===== config.mk =====
export PLATFORM = ihp-sg13g2
export DESIGN_NAME = rs_issue_arbiter
export DESIGN_NICKNAME = d
export VERILOG_FILES = /design/src/rtl/rs_issue_arbiter.sv
export SDC_FILE = /design/constraint.sdc
export NUM_CORES = 1
export LEC_CHECK = 0
export ABC_AREA = 1
export BUFFER_PORTS_ARGS = -buffer_cell sg13g2_buf_1
export CAP_MARGIN = 20
export CELL_PAD_IN_SITES_DETAIL_PLACEMENT = 1
export CELL_PAD_IN_SITES_GLOBAL_PLACEMENT = 2
export CORE_MARGIN = 20
export CORE_UTILIZATION = 32
export DETAILED_ROUTE_END_ITERATION = 7
export GPL_ROUTABILITY_DRIVEN = 0
export PLACE_DENSITY_LB_ADDON = 0.25
export SLEW_MARGIN = 10
export SYNTH_ARGS = -nofsm -noshare
export SYNTH_HDL_FRONTEND = slang
export SYNTH_SLANG_ARGS = --single-unit
export TNS_END_PERCENT = 1

===== constraint.sdc =====
create_clock -name clock -period 5.7 [get_ports clock]
set_clock_uncertainty 0.05 [all_clocks]
set_input_delay 1.14 -clock clock [delete_from_list [all_inputs] [get_ports clock]]
set_output_delay 1.14 -clock clock [all_outputs]
set_load 0.01 [all_outputs]

===== src/rtl/rs_issue_arbiter.sv =====
// rs_issue_arbiter
//
// Reservation-station issue scheduler. It picks one ready RS entry and holds
// it in a registered grant until the functional unit accepts it. On accept it
// returns a one-hot clear mask so the RS can free that entry. On the same edge
// it loads the next pick, so a stream of accepts issues one entry per cycle.
//
// Optional feature macro: RS_ISSUE_RR_EN
//   defined   : rotating priority, scanning upward from rr_ptr with wrap.
//   undefined : fixed priority, lowest ready index wins (no rr_ptr).
//
// Parameters:
//   N            number of RS entries (>= 2, default `RS_SIZE = 32)
//
// Ports:
//   clock        system clock, all state on posedge
//   reset        synchronous, active-high
//   ready_vec    [N]  per-entry "operands ready, not yet issued"
//   squash       flush; drops any held grant, blocks load and clear
//   fu_ready     FU accepts the presented grant this cycle
//   issue_valid  a grant is presented (state HOLD)
//   issue_oh     [N]  one-hot granted entry, zero when idle
//   issue_idx    [$clog2(N)] binary index of the grant, zero when idle
//   clear_oh     [N]  combinational: issue_oh on accept, else zero

`ifndef RS_SIZE
`define RS_SIZE 32
`endif

module rs_issue_arbiter #(
    parameter int N = `RS_SIZE
) (
    input  logic                 clock,
    input  logic                 reset,
    input  logic [N-1:0]         ready_vec,
    input  logic                 squash,
    input  logic                 fu_ready,
    output logic                 issue_valid,
    output logic [N-1:0]         issue_oh,
    output logic [$clog2(N)-1:0] issue_idx,
    output logic [N-1:0]         clear_oh
);

    localparam int IW = $clog2(N);

    typedef enum logic {
        IDLE = 1'b0,
        HOLD = 1'b1
    } state_t;

    state_t        state, state_next;
    logic [N-1:0]  grant_oh, grant_oh_next;
    logic [IW-1:0] grant_idx, grant_idx_next;

    logic          accept;
    logic          load;
    logic [N-1:0]  cand;
    logic          pick_found;
    logic [IW-1:0] pick_idx;

    // Lowest set bit of v. MSB of the result is the "found" flag.
    function automatic logic [IW:0] find_first(input logic [N-1:0] v);
        logic [IW:0] r;
        r = '0;
        for (int i = N - 1; i >= 0; i--) begin
            if (v[i]) r = {1'b1, IW'(i)};
        end
        return r;
    endfunction

    function automatic logic [N-1:0] to_onehot(input logic [IW-1:0] idx);
        logic [N-1:0] one;
        one = '0;
        one[0] = 1'b1;
        return one << idx;
    endfunction

    assign accept   = (state == HOLD) & fu_ready & ~squash;
    assign clear_oh = accept ? grant_oh : '0;
    assign load     = ~squash & ((state == IDLE) | accept);

    // The entry being accepted is still set in ready_vec this cycle; the RS
    // only drops it next cycle, so it must not be picked again.
    assign cand = ready_vec & ~clear_oh;

`ifdef RS_ISSUE_RR_EN
    localparam logic [IW:0] N_W = (IW + 1)'(N);

    logic [IW-1:0] rr_ptr, rr_ptr_next;
    logic [N-1:0]  cand_rot;
    logic [IW:0]   rot_pick;

    // (base + off) mod N; works for non-power-of-two N.
    function automatic logic [IW-1:0] wrap_add(input logic [IW-1:0] base,
                                               input logic [IW-1:0] off);
        logic [IW:0] s;
        s = {1'b0, base} + {1'b0, off};
        if (s >= N_W) s = s - N_W;
        return s[IW-1:0];
    endfunction

    // Rotate cand down by sh so that entry rr_ptr lands at bit 0; the
    // doubled vector makes the wrap correct for any N.
    function automatic logic [N-1:0] rotate_down(input logic [N-1:0] v,
                                                 input logic [IW-1:0] sh);
        return N'({v, v} >> sh);
    endfunction

    assign cand_rot   = rotate_down(cand, rr_ptr);
    assign rot_pick   = find_first(cand_rot);
    assign pick_found = rot_pick[IW];
    assign pick_idx   = wrap_add(rr_ptr, rot_pick[IW-1:0]);

    assign rr_ptr_next = accept ? wrap_add(grant_idx, IW'(1)) : rr_ptr;

    always_ff @(posedge clock) begin
        if (reset) begin
            rr_ptr <= '0;
        end else begin
            rr_ptr <= rr_ptr_next;
        end
    end
`else
    logic [IW:0] fix_pick;

    assign fix_pick   = find_first(cand);
    assign pick_found = fix_pick[IW];
    assign pick_idx   = fix_pick[IW-1:0];
`endif

    // Next-state / next-grant. Squash wins over load; without a load the
    // grant registers are frozen.
    always_comb begin
        state_next     = state;
        grant_oh_next  = grant_oh;
        grant_idx_next = grant_idx;
        if (squash) begin
            state_next     = IDLE;
            grant_oh_next  = '0;
            grant_idx_next = '0;
        end else if (load) begin
            if (pick_found) begin
                state_next     = HOLD;
                grant_oh_next  = to_onehot(pick_idx);
                grant_idx_next = pick_idx;
            end else begin
                state_next     = IDLE;
                grant_oh_next  = '0;
                grant_idx_next = '0;
            end
        end
    end

    always_ff @(posedge clock) begin
        if (reset) begin
            state     <= IDLE;
            grant_oh  <= '0;
            grant_idx <= '0;
        end else begin
            state     <= state_next;
            grant_oh  <= grant_oh_next;
            grant_idx <= grant_idx_next;
        end
    end

    assign issue_valid = (state == HOLD);
    assign issue_oh    = grant_oh;
    assign issue_idx   = grant_idx;

endmodule

==> results of run 1 <==
cells in the final DEF, fill, tap and decap left out, drive strengths merged:
| cell type | instances |
|---|---|
| o21ai | 19 |
| and3 | 1 |
| nor3 | 9 |
| buf | 130 |
| nor2b | 55 |
| nand2 | 75 |
| a22oi | 12 |
| a21oi | 27 |
| nor2 | 49 |
| nand3 | 10 |
| nand3b | 1 |
| nand2b | 2 |
| inv | 51 |
| tiehi | 38 |
| dfrbpq | 38 |
| a21o | 3 |
critical path, stage by stage:
cell,delay (ns)
buf_1,0.10
nor2_2,0.08
inv_4,0.04
buf_1,0.18
buf_1,0.21
buf_1,0.19
buf_1,0.19
buf_1,0.19
nor2b_1,0.07
buf_1,0.10
state kept, by name, indices dropped and copies added (netlist names):
signal / cells
issue_oh: 32
issue_idx: 5
issue_valid: 1
per-stage QoR:
step / cells / hold slack, ns / area [sq um] / util, %
global placement: 509 / 0.2557 / 5668 / 40.15
global route: 520 / 0.2943 / 5810 / 41.15
floorplan: 399 / 0.2680 / 4942 / -
CTS: 520 / 0.2766 / 5810 / 41.15
detailed placement: 509 / 0.2648 / 5668 / 40.15
finish: 520 / 0.2723 / 5810 / 41.15
cells by family after synthesis:
kind of cell           count (synthesis)
other                                  1
buffers and inverters                 60
AOI/OAI and AO/OA                     61
DFF                                   38
and+or+nand+nor                      202
where the power goes:
part           total (mW)  switching (mW)  internal (mW)
combinational      0.0511          0.0328         0.0182
sequential          0.363        0.000970          0.362
clock               0.121          0.0619         0.0589
synthesized netlist by cell type (2+ instances only):
library cell / n
nor2b_2: 4
a22oi_1: 12
nand2_2: 31
nand2b_1: 2
nor2_2: 5
a21oi_1: 24
inv_1: 44
buf_1: 6
inv_2: 3
nor2_1: 44
o21ai_1: 19
buf_8: 4
dfrbpq_1: 38
nand3_1: 10
a21oi_2: 3
nor2b_1: 51
nor3_1: 8
inv_4: 2
nand2_1: 44
a21o_1: 3
cell type report:
cell class                      count  area [sq um]  area share, %
Tie cell                           38         275.8          4.747
Timing Repair Buffer              121         878.2          15.12
Clock buffer                        9         130.6          2.249
Inverter                           49         283.0          4.872
Multi-Input combinational cell    263          2370          40.79
Sequential cell                    38          1862          32.04
Clock inverter                      2         10.89         0.1874
per-layer routing:
layer | part of all wire [%] | up-vias | wire length, um
Metal5 | 0 | - | 0
Metal4 | 0.51 | 0 | 65
Metal3 | 44 | 12 | 5542
Metal2 | 56 | 1141 | 7066
Metal1 | - | 1444 | -
final timing paths:
path / startpoint / end / slack [ns] / cells after the start
worst min register to register: issue_oh[15] / issue_oh[15] / 0.27 / 2
worst max register to register: issue_valid / issue_oh[24] / 2.94 / 21
worst min-delay path: issue_oh[15] / issue_oh[15] / 0.27 / 2
worst max-delay path: squash / clear_oh[1] / 2.00 / 10
==> impl_results.md, run 1 <==
* Status: complete, no violations
* Fraction of layout cells with a size suffix above 1 at 11.15%
* Antenna Violating Nets Remaining at 0
* CP arrival at about 2.5 ns
* Root buffer cell: buf_4
* # H-tree levels at 3
* Routed WL per cell at 24.37 um
* Nets at between 500 and 600
* Worst setup margin at 1.998 ns
* Syn Std Cell Area at 0.004674 sq mm
* Max VDD drop at roughly 2.2 mV
* Fmax at 0.2701 GHz
* Tot GR Track Use at just under 7%
* Area share of the largest cell type after synthesis at between 30% and 40%
* GRT Metal4 Usage at 0%
* N_taps at 0
* Largest family of logic cells by synthesized area: simple AND/OR/NAND/NOR gates
* Ports at 106
* N_diodes at 0
* Via count at about 2.6k
* Sequential-to-total area share from yosys stat at approximately two fifths
* Routed vias/inst at 4.994
* Crit share post-route at 64.95%
* Maxcap violations at 0
* Die Span X at roughly 160 um
* PwrDens at 92.21 mW/mm^2
* Die Y at about 160 um
* Top cells by area, synth: dfrbpq_1 40%, nor2b_1 9.9%, nand2_2 7.2%
* Initial antenna violation count at 0
* Gr ovfl total at 0
* Clock Tree Buf Depth at 2
* Post-synthesis cell count at about 360
* #FFs+latches synth at 38
* DR pass1 iterations at 4
* Fill cell count at about 1.1k
* RSZ-0062 raised after global routing: false
* Hold Fails Final Rpt at 0
* Clock sinks at 38
* Avg Inst Size Synth at 12.91 sq um
* Mux cell area share after synthesis at 0%
* GR Util Metal2 at 16.90%
* Slew headroom at 89.22%
* Simple-Gate Fraction of Synth Area at 37.81%
* Clk Latency, worst-skew pair at 0.23 ns
* Largest net degree at the start of global routing at 9
* DRT iter0 DRCs at 95
* CTS resizes at 0
* Final setup viols at 0
* Metal3 Resource Use GR at 10.80%
* Reg clk slew, reported paths at about 0.04 ns
* Syn. warnings at 1
* Worst EP required at roughly 4.5 ns
* Hpwl dp at 11.11 mm
* TritonCTS clock tree: built
* First-pass GRT wire length at 19.63 mm
* Pre-CTS WS at 1.885 ns
* Port Buffers at 105
* Setup bufs post-CTS at 0
* Total negative slack at 0 ns
* Post-CTS Hold Buffers at 0
* PnR Total Power at between 500 and 600 uW
* Area growth from synthesis to layout at 24.30%
* Detailed Route WL at 12.67 mm
* HP Class: reg -> reg
* Slew @ Worst Pin at between 0.2 and 0.3 ns
* Area leader, netlist: dfrbpq_1
* Pleak at between 400 and 500 nW
* CP startpoint kind: input port
* Top FF cell, synth: dfrbpq_1
* Critical path type: in -> out
* Starting Density at 33.11%
* Die Outline Area at 0.02587 sq mm
* Post-route DRC at 0
* Compound-Gate Fraction of Synth Area at 12.88%
* GRT busiest layer: Metal2
* Tmin final at 3.702 ns
* Vias in the first global route at 2909
* Crit end category: output port
* Core area at 0.01412 sq mm
* XOR/XNOR Fraction of Synth Area at 0%
* Max-fanout violation count at 0
* Slew Limit Fails at 0
* CTS Buf Count at 9
* Post-synth cell types at 25
* Crit-path max FO at 8
* Row cnt at 31
No activity file was read; power rests on OpenSTA's default activity.
==> run 2: changes to the inputs <==
--- a/config.mk
+++ b/config.mk
@@ -11,7 +11,7 @@
 export CELL_PAD_IN_SITES_DETAIL_PLACEMENT = 1
 export CELL_PAD_IN_SITES_GLOBAL_PLACEMENT = 2
 export CORE_MARGIN = 20
-export CORE_UTILIZATION = 32
+export CORE_UTILIZATION = 27
 export DETAILED_ROUTE_END_ITERATION = 7
 export GPL_ROUTABILITY_DRIVEN = 0
 export PLACE_DENSITY_LB_ADDON = 0.25
==> constraint.sdc (replaced) <==
create_clock -name clock -period 3.1 [get_ports clock]
set_clock_uncertainty 0.05 [all_clocks]
set_input_delay 0.62 -clock clock [delete_from_list [all_inputs] [get_ports clock]]
set_output_delay 0.62 -clock clock [all_outputs]
set_load 0.01 [all_outputs]
==> run 2 against run 1 <==
Sequential share of layout area fell by 0.37 points. Register-to-register slack worse by 2.4 ns. Global-route usage is 0.082 points lower. Critical path depth rose by 23. Hold slack worse by 0.0016 ns. Cell count is 1.7% higher. Largest power group unchanged. Highest routed layer unchanged.
==> impl_results.md, run 2 (synthesis gave the netlist of run 1 again) <==
* Crit end category: flop
* Routed WL per cell at 26.47 um (+8.6%)
* Tmin final at 2.786 ns
* Crit share post-route at 89.87%
* Worst Setup SP: fu_ready
* RSZ-0062 raised after global routing: false
* Core area at 0.01684 sq mm (+19%)
* Critical path type: in -> reg
* Clock sinks at 38 (unchanged)
* Tot GR Track Use at 6.664% (-0.082 points)
* Routed vias/inst at 5.098 (+2.1%)
* Root buffer cell: buf_4
* Port Buffers at 105 (unchanged)
* First-pass GRT wire length at 21.44 mm (+9.2%)
* TritonCTS clock tree: built
* Critical path's slowest cell: nor2_2
* Status: complete, no violations
* Vias in the first global route at 3088 (+6.2%)
* # H-tree levels at 3 (unchanged)
* Max VDD drop at 1.278 mV (-41%)
* Fraction of layout cells with a size suffix above 1 at 11.15% (about the same)
* Slew Limit Fails at 0 (unchanged)
* Clk Latency, worst-skew pair at 0.23 ns (about the same)
* DRT iter0 DRCs at 112 (+18%)
* Slew @ Worst Pin at 0.4249 ns (+0.1548 ns)
* Via count at 2697 (+3.9%)
* Pint at 808.7 uW (+84%)
* Row cnt at 34 (+9.7%)
* Fill cell count at 1349 (+21%)
* Pleak at 644.1 nW (+34%)
* Ports at 106 (unchanged)
* Hold Fails Final Rpt at 0 (unchanged)
* Worst reg2reg startpoint: issue_valid
* Final setup viols at 0 (unchanged)
* Maxcap violations at 0 (unchanged)
* Reg clk slew, reported paths at 0.05 ns (about the same)
* CP most frequent cell: nand2_2
* Nets at 565 (+1.6%)
* Switch share at 18.98% (+1.1 points)
* Most common cell after layout, fill and taps aside: buf_1
* Post-route DRC at 0 (unchanged)
* Clock Tree Buf Depth at 2 (unchanged)
* Gr ovfl total at 0 (unchanged)
* Reg2Reg Capture Point: issue_oh[13]
* Switching power at 189.6 uW (+98%)
* Combinational share of power at 9.8% (+0.3 points)
* N_diodes at 0 (unchanged)
* CTS Buf Count at 9 (unchanged)
* Detailed Route WL at 14.00 mm (+10%)
* R2r worst-path depth at 32 (+52%)
* Clock Power Share at 23.4% (+0.8 points)
* PwrDens at 170.0 mW/mm^2 (+84%)
* CP arrival at 2.84 ns (+0.33 ns)
* Starting Density at 27.75% (-5.4 points)
* Area growth from synthesis to layout at 25.74%
* Die Outline Area at 0.02944 sq mm (+14%)
* Hold-critical path endpoint: issue_oh[29]
* Crit path largest cell delay at 0.17 ns (-0.04 ns)
* Min-delay src: issue_oh[29]
* CTS resizes at 0 (unchanged)
* Reg power frac at 66.8% (-1.0 points)
* Largest net degree at the start of global routing at 9 (unchanged)
* HP Class: reg -> reg
* Setup bufs post-CTS at 0 (unchanged)
* Worst EP required at 3.16 ns (-1.35 ns)
* Die Span X at 171.6 um (+6.7%)
* Total negative slack at 0 ns (unchanged)
* Crit-path max FO at 7 (-1)
* Max reg flops at 32 (unchanged)
* Fmax at 0.3590 GHz
* Hold Crit Depth at 2 (unchanged)
* DR pass1 iterations at 4 (unchanged)
* PnR Total Power at 998.9 uW (+86%)
* Post-CTS Hold Buffers at 0 (unchanged)
* Max-fanout violation count at 0 (unchanged)
* Initial antenna violation count at 0 (unchanged)
* Hpwl dp at 12.18 mm (+9.6%)
* Most frequent cells in the layout: 129 x buf_1, 51 x nor2b_1, 46 x inv_1
* Slew headroom at 83.05% (-6.2 points)
* Die Y at 171.6 um (+6.7%)
* CP startpoint kind: input port
* N_taps at 0 (unchanged)
* Flop2flop setup slack at 0.57 ns (-2.37 ns)
* Antenna Violating Nets Remaining at 0 (unchanged)
-- run 2: changes by cell type in the layout (fill, tap and decap cells not counted) --
cell,before,now
buf_2,0,1
buf_1,121,129
-- run 2: how the worst max path moves through the flow --
stage	endpoint	slack [ns]	depth (start not counted)
after floorplan	issue_oh[25]	0.55	37
after global placement	issue_oh[10]	0.10	21
after detailed placement	issue_oh[29]	0.06	33
after CTS	issue_oh[5]	0.30	33
after global routing	issue_oh[15]	0.06	31
final	issue_oh[13]	0.31	33
-- run 2: through the flow --
| step | utilization [%] | instances | hold slack (ns) | area, sq um | setup slack, ns |
|---|---|---|---|---|---|
| after global placement | 34.06 | 518 | 0.2607 | 5735 | 0.1030 |
| after floorplan | - | 399 | 0.2680 | 4942 | 0.5501 |
| after CTS | 34.90 | 529 | 0.2775 | 5877 | 0.2968 |
| final | 34.90 | 529 | 0.2707 | 5877 | 0.3142 |
| after detailed placement | 34.06 | 518 | 0.2641 | 5735 | 0.06435 |
| after global routing | 34.90 | 529 | 0.2890 | 5877 | 0.05581 |
-- run 2: worst max-delay path: cells and delay by family --
family	cells	cell delay (ns)
AO/OA/AOI/OAI	2	0.23
buffers and inverters	4	0.39
AND/OR/NAND/NOR	27	1.56
-- run 2: power by group through the flow --
stage                     logic, mW  clock network (mW)  registers, mW
after detailed placement     0.0980                   0          0.677
after CTS                    0.0987               0.239          0.668
after floorplan              0.0671                   0          0.677
after global routing          0.112               0.259          0.667
final                        0.0976               0.234          0.668
after global placement       0.0977                   0          0.676
-- run 2: area by class of cell --
| class | count | area (sq um) | area share [%] |
|---|---|---|---|
| Sequential cell | 38 | 1862 | 31.68 |
| Clock inverter | 2 | 10.89 | 0.1852 |
| Clock buffer | 9 | 130.6 | 2.223 |
| Inverter | 49 | 283.0 | 4.816 |
| Multi-Input combinational cell | 263 | 2370 | 40.32 |
| Tie cell | 38 | 275.8 | 4.693 |
| Timing Repair Buffer | 130 | 945.3 | 16.09 |
-- run 2: per-layer routing --
layer	track usage (%)	vias to the layer above	wire length, um
Metal4	0	0	284
Metal3	11.59	27	7031
Metal2	15.48	1209	6685
Metal1	-	1461	-
Metal5	0	-	0
==> run 3: changes to the inputs <==
--- a/config.mk
+++ b/config.mk
@@ -11,9 +11,10 @@
 export CELL_PAD_IN_SITES_DETAIL_PLACEMENT = 1
 export CELL_PAD_IN_SITES_GLOBAL_PLACEMENT = 2
 export CORE_MARGIN = 20
-export CORE_UTILIZATION = 27
+export CORE_UTILIZATION = 32
 export DETAILED_ROUTE_END_ITERATION = 7
 export GPL_ROUTABILITY_DRIVEN = 0
+export GPL_TIMING_DRIVEN = 0
 export PLACE_DENSITY_LB_ADDON = 0.25
 export SLEW_MARGIN = 10
 export SYNTH_ARGS = -nofsm -noshare
==> constraint.sdc (replaced) <==
create_clock -name clock -period 3.6 [get_ports clock]
set_clock_uncertainty 0.05 [all_clocks]
set_input_delay 0.72 -clock clock [delete_from_list [all_inputs] [get_ports clock]]
set_output_delay 0.72 -clock clock [all_outputs]
set_load 0.01 [all_outputs]
==> run 3 against run 2 <==
Sequential power is 14% lower. Non-clock buffer count shrank 1. Final area is 1.1% higher. Clock power decreased by 18%. Cell count down 0.19%. Combinational power decreased by 9.5%.
==> impl_results.md, run 3 (synthesis gave the netlist of run 1 again) <==
* DRT iter0 DRCs at 89 (-21%)
* N_diodes at 0 (unchanged)
* Min-delay src: issue_oh[16]
* Pint at 700.0 uW (-13%)
* PwrDens at 143.9 mW/mm^2 (-15%)
* Root buffer cell: buf_4
* Die Y at 160.9 um (-6.2%)
* Status: complete, no violations
* DP Area at 0.005799 sq mm (+1.1%)
* Placed Instances at 517 (-0.19%)
* Hold Fails Final Rpt at 0 (unchanged)
* Post-CTS Hold Buffers at 0 (unchanged)
* Final non-filler cell total at 528 (-0.19%)
* Maxcap violations at 0 (unchanged)
* CTS resizes at 0 (unchanged)
* Clk Latency, worst-skew pair at 0.23 ns (about the same)
* Fin area at 0.005940 sq mm (+1.1%)
* Clock Tree Buf Depth at 2 (unchanged)
* Vias in the first global route at 3020 (-2.2%)
* Max reg flops at 32 (unchanged)
* Final setup viols at 0 (unchanged)
* Die Span X at 160.9 um (-6.2%)
* Worst EP required at 2.83 ns (-0.33 ns)
* Fmax at 0.3109 GHz
* Crit end category: output port
* Nets at 564 (-0.18%)
* RSZ-0062 raised after global routing: false
* Reg clk slew, reported paths at 0.04 ns (about the same)
* Area growth from synthesis to layout at 27.10%
* First-pass GRT wire length at 20.71 mm (-3.4%)
* Max VDD drop at 2.095 mV (+64%)
* Post-route DRC at 0 (unchanged)
* Total negative slack at 0 ns (unchanged)
* Gr ovfl total at 0 (unchanged)
* Initial antenna violation count at 0 (unchanged)
* TritonCTS clock tree: built
* Slew @ Worst Pin at 0.3120 ns (-0.1129 ns)
* Switch share at 18.08% (-0.90 points)
* Largest net degree at the start of global routing at 9 (unchanged)
* CTS Buf Count at 9 (unchanged)
* Tmin final at 3.217 ns
* Slew Limit Fails at 0 (unchanged)
* CP arrival at 2.45 ns (-0.39 ns)
* Switching power at 154.6 uW (-18%)
* Starting Density at 33.11% (+5.4 points)
* Clock Power Share at 22.4% (-1.0 points)
* Routed WL per cell at 25.20 um (-4.8%)
* Slew headroom at 87.56% (+4.5 points)
* N_taps at 0 (unchanged)
* Pleak at 471.1 nW (-27%)
* Routed vias/inst at 5.040 (-1.1%)
* # H-tree levels at 3 (unchanged)
* Hpwl dp at 11.69 mm (-4.0%)
* Reg power frac at 67.3% (+0.5 points)
* Fraction of layout cells with a size suffix above 1 at 11.93% (+0.78 points)
* Crit-path max FO at 8 (+1)
* Max-fanout violation count at 0 (unchanged)
* WHS at 0.2749 ns (+0.004182 ns)
* Die Outline Area at 0.02587 sq mm (-12%)
* Antenna Violating Nets Remaining at 0 (unchanged)
* CP startpoint kind: input port
* Worst Setup SP: squash
* Ports at 106 (unchanged)
* Core area at 0.01412 sq mm (-16%)
* Crit share post-route at between 80% and 90%
* DR pass1 iterations at 4 (unchanged)
* Detailed Route WL at 13.31 mm (-4.9%)
* HP Class: reg -> reg
* Worst reg2reg startpoint: issue_valid
* Most frequent cells in the layout: 124 x buf_1, 51 x nor2b_1, 46 x inv_1
* Port Buffers at 105 (unchanged)
* Via count at 2661 (-1.3%)
* Combinational share of power at 10.3% (+0.5 points)
* Critical path type: in -> out
* Row cnt at 31 (-8.8%)
* Clock sinks at 38 (unchanged)
* Most common cell after layout, fill and taps aside: buf_1
* Setup bufs post-CTS at 0 (unchanged)
* Tot GR Track Use at 7.231% (+0.57 points)
run 3: cell types whose count changed in the layout (fill, tap and decap cells not counted):
cell   change
buf_2      -1
buf_4      +1
buf_8      +4
buf_1      -5
run 3: power by group through the flow:
stage | registers, mW | logic, mW | clock network (mW)
6_report | 0.575 | 0.0883 | 0.191
5_1_grt | 0.575 | 0.100 | 0.213
4_1_cts | 0.575 | 0.0891 | 0.196
3_5_place_dp | 0.582 | 0.0886 | 0
3_3_place_gp | 0.582 | 0.0838 | 0
2_1_floorplan | 0.583 | 0.0578 | 0
run 3: layout make-up:
| type | count | area (sq um) |
|---|---|---|
| fillers | 1115 | 8178 |
| multi-input cells | 263 | 2370 |
| flip-flops and latches | 38 | 1862 |
| repair buffers | 118 | 856.4 |
| inverters | 49 | 283.0 |
| tie cells | 38 | 275.8 |
| plain buffers | 11 | 152.4 |
| clock buffers | 9 | 130.6 |
| clock inverters | 2 | 10.89 |
run 3: critical path, stage by stage:
cell	delay, ns
buf_1	0.11
nor2_2	0.08
inv_4	0.05
buf_8	0.07
buf_1	0.19
buf_4	0.16
buf_1	0.17
buf_8	0.12
buf_1	0.16
buf_1	0.18
buf_1	0.23
nor2_1	0.08
buf_1	0.11
run 3: through the flow:
step                setup slack, ns  power [mW]  util (%)
global placement             0.5649      0.6661     40.41
CTS                          0.2997      0.8603     42.08
floorplan                    0.9501      0.6406         -
global route                 0.1402      0.8884     42.08
finish                       0.3831      0.8551     42.08
detailed placement           0.1765      0.6710     41.07
run 3: final timing paths:
kind	endpoint	slack, ns	cells past startpoint
worst min register to register	issue_oh[16]	0.27	2
worst min-delay path	issue_oh[16]	0.27	2
worst max register to register	issue_oh[15]	0.82	20
worst max-delay path	clear_oh[5]	0.38	13
run 3: layer usage:
metal   wire, um  share of wire (%)  vias to the layer above  GRT usage [%]
Metal1         -                  -                     1468              -
Metal2      7310                 55                     1179          18.35
Metal3      5875                 44                       14          11.39
Metal4       123               0.92                        0              0
Metal5         0                  0                        -              0
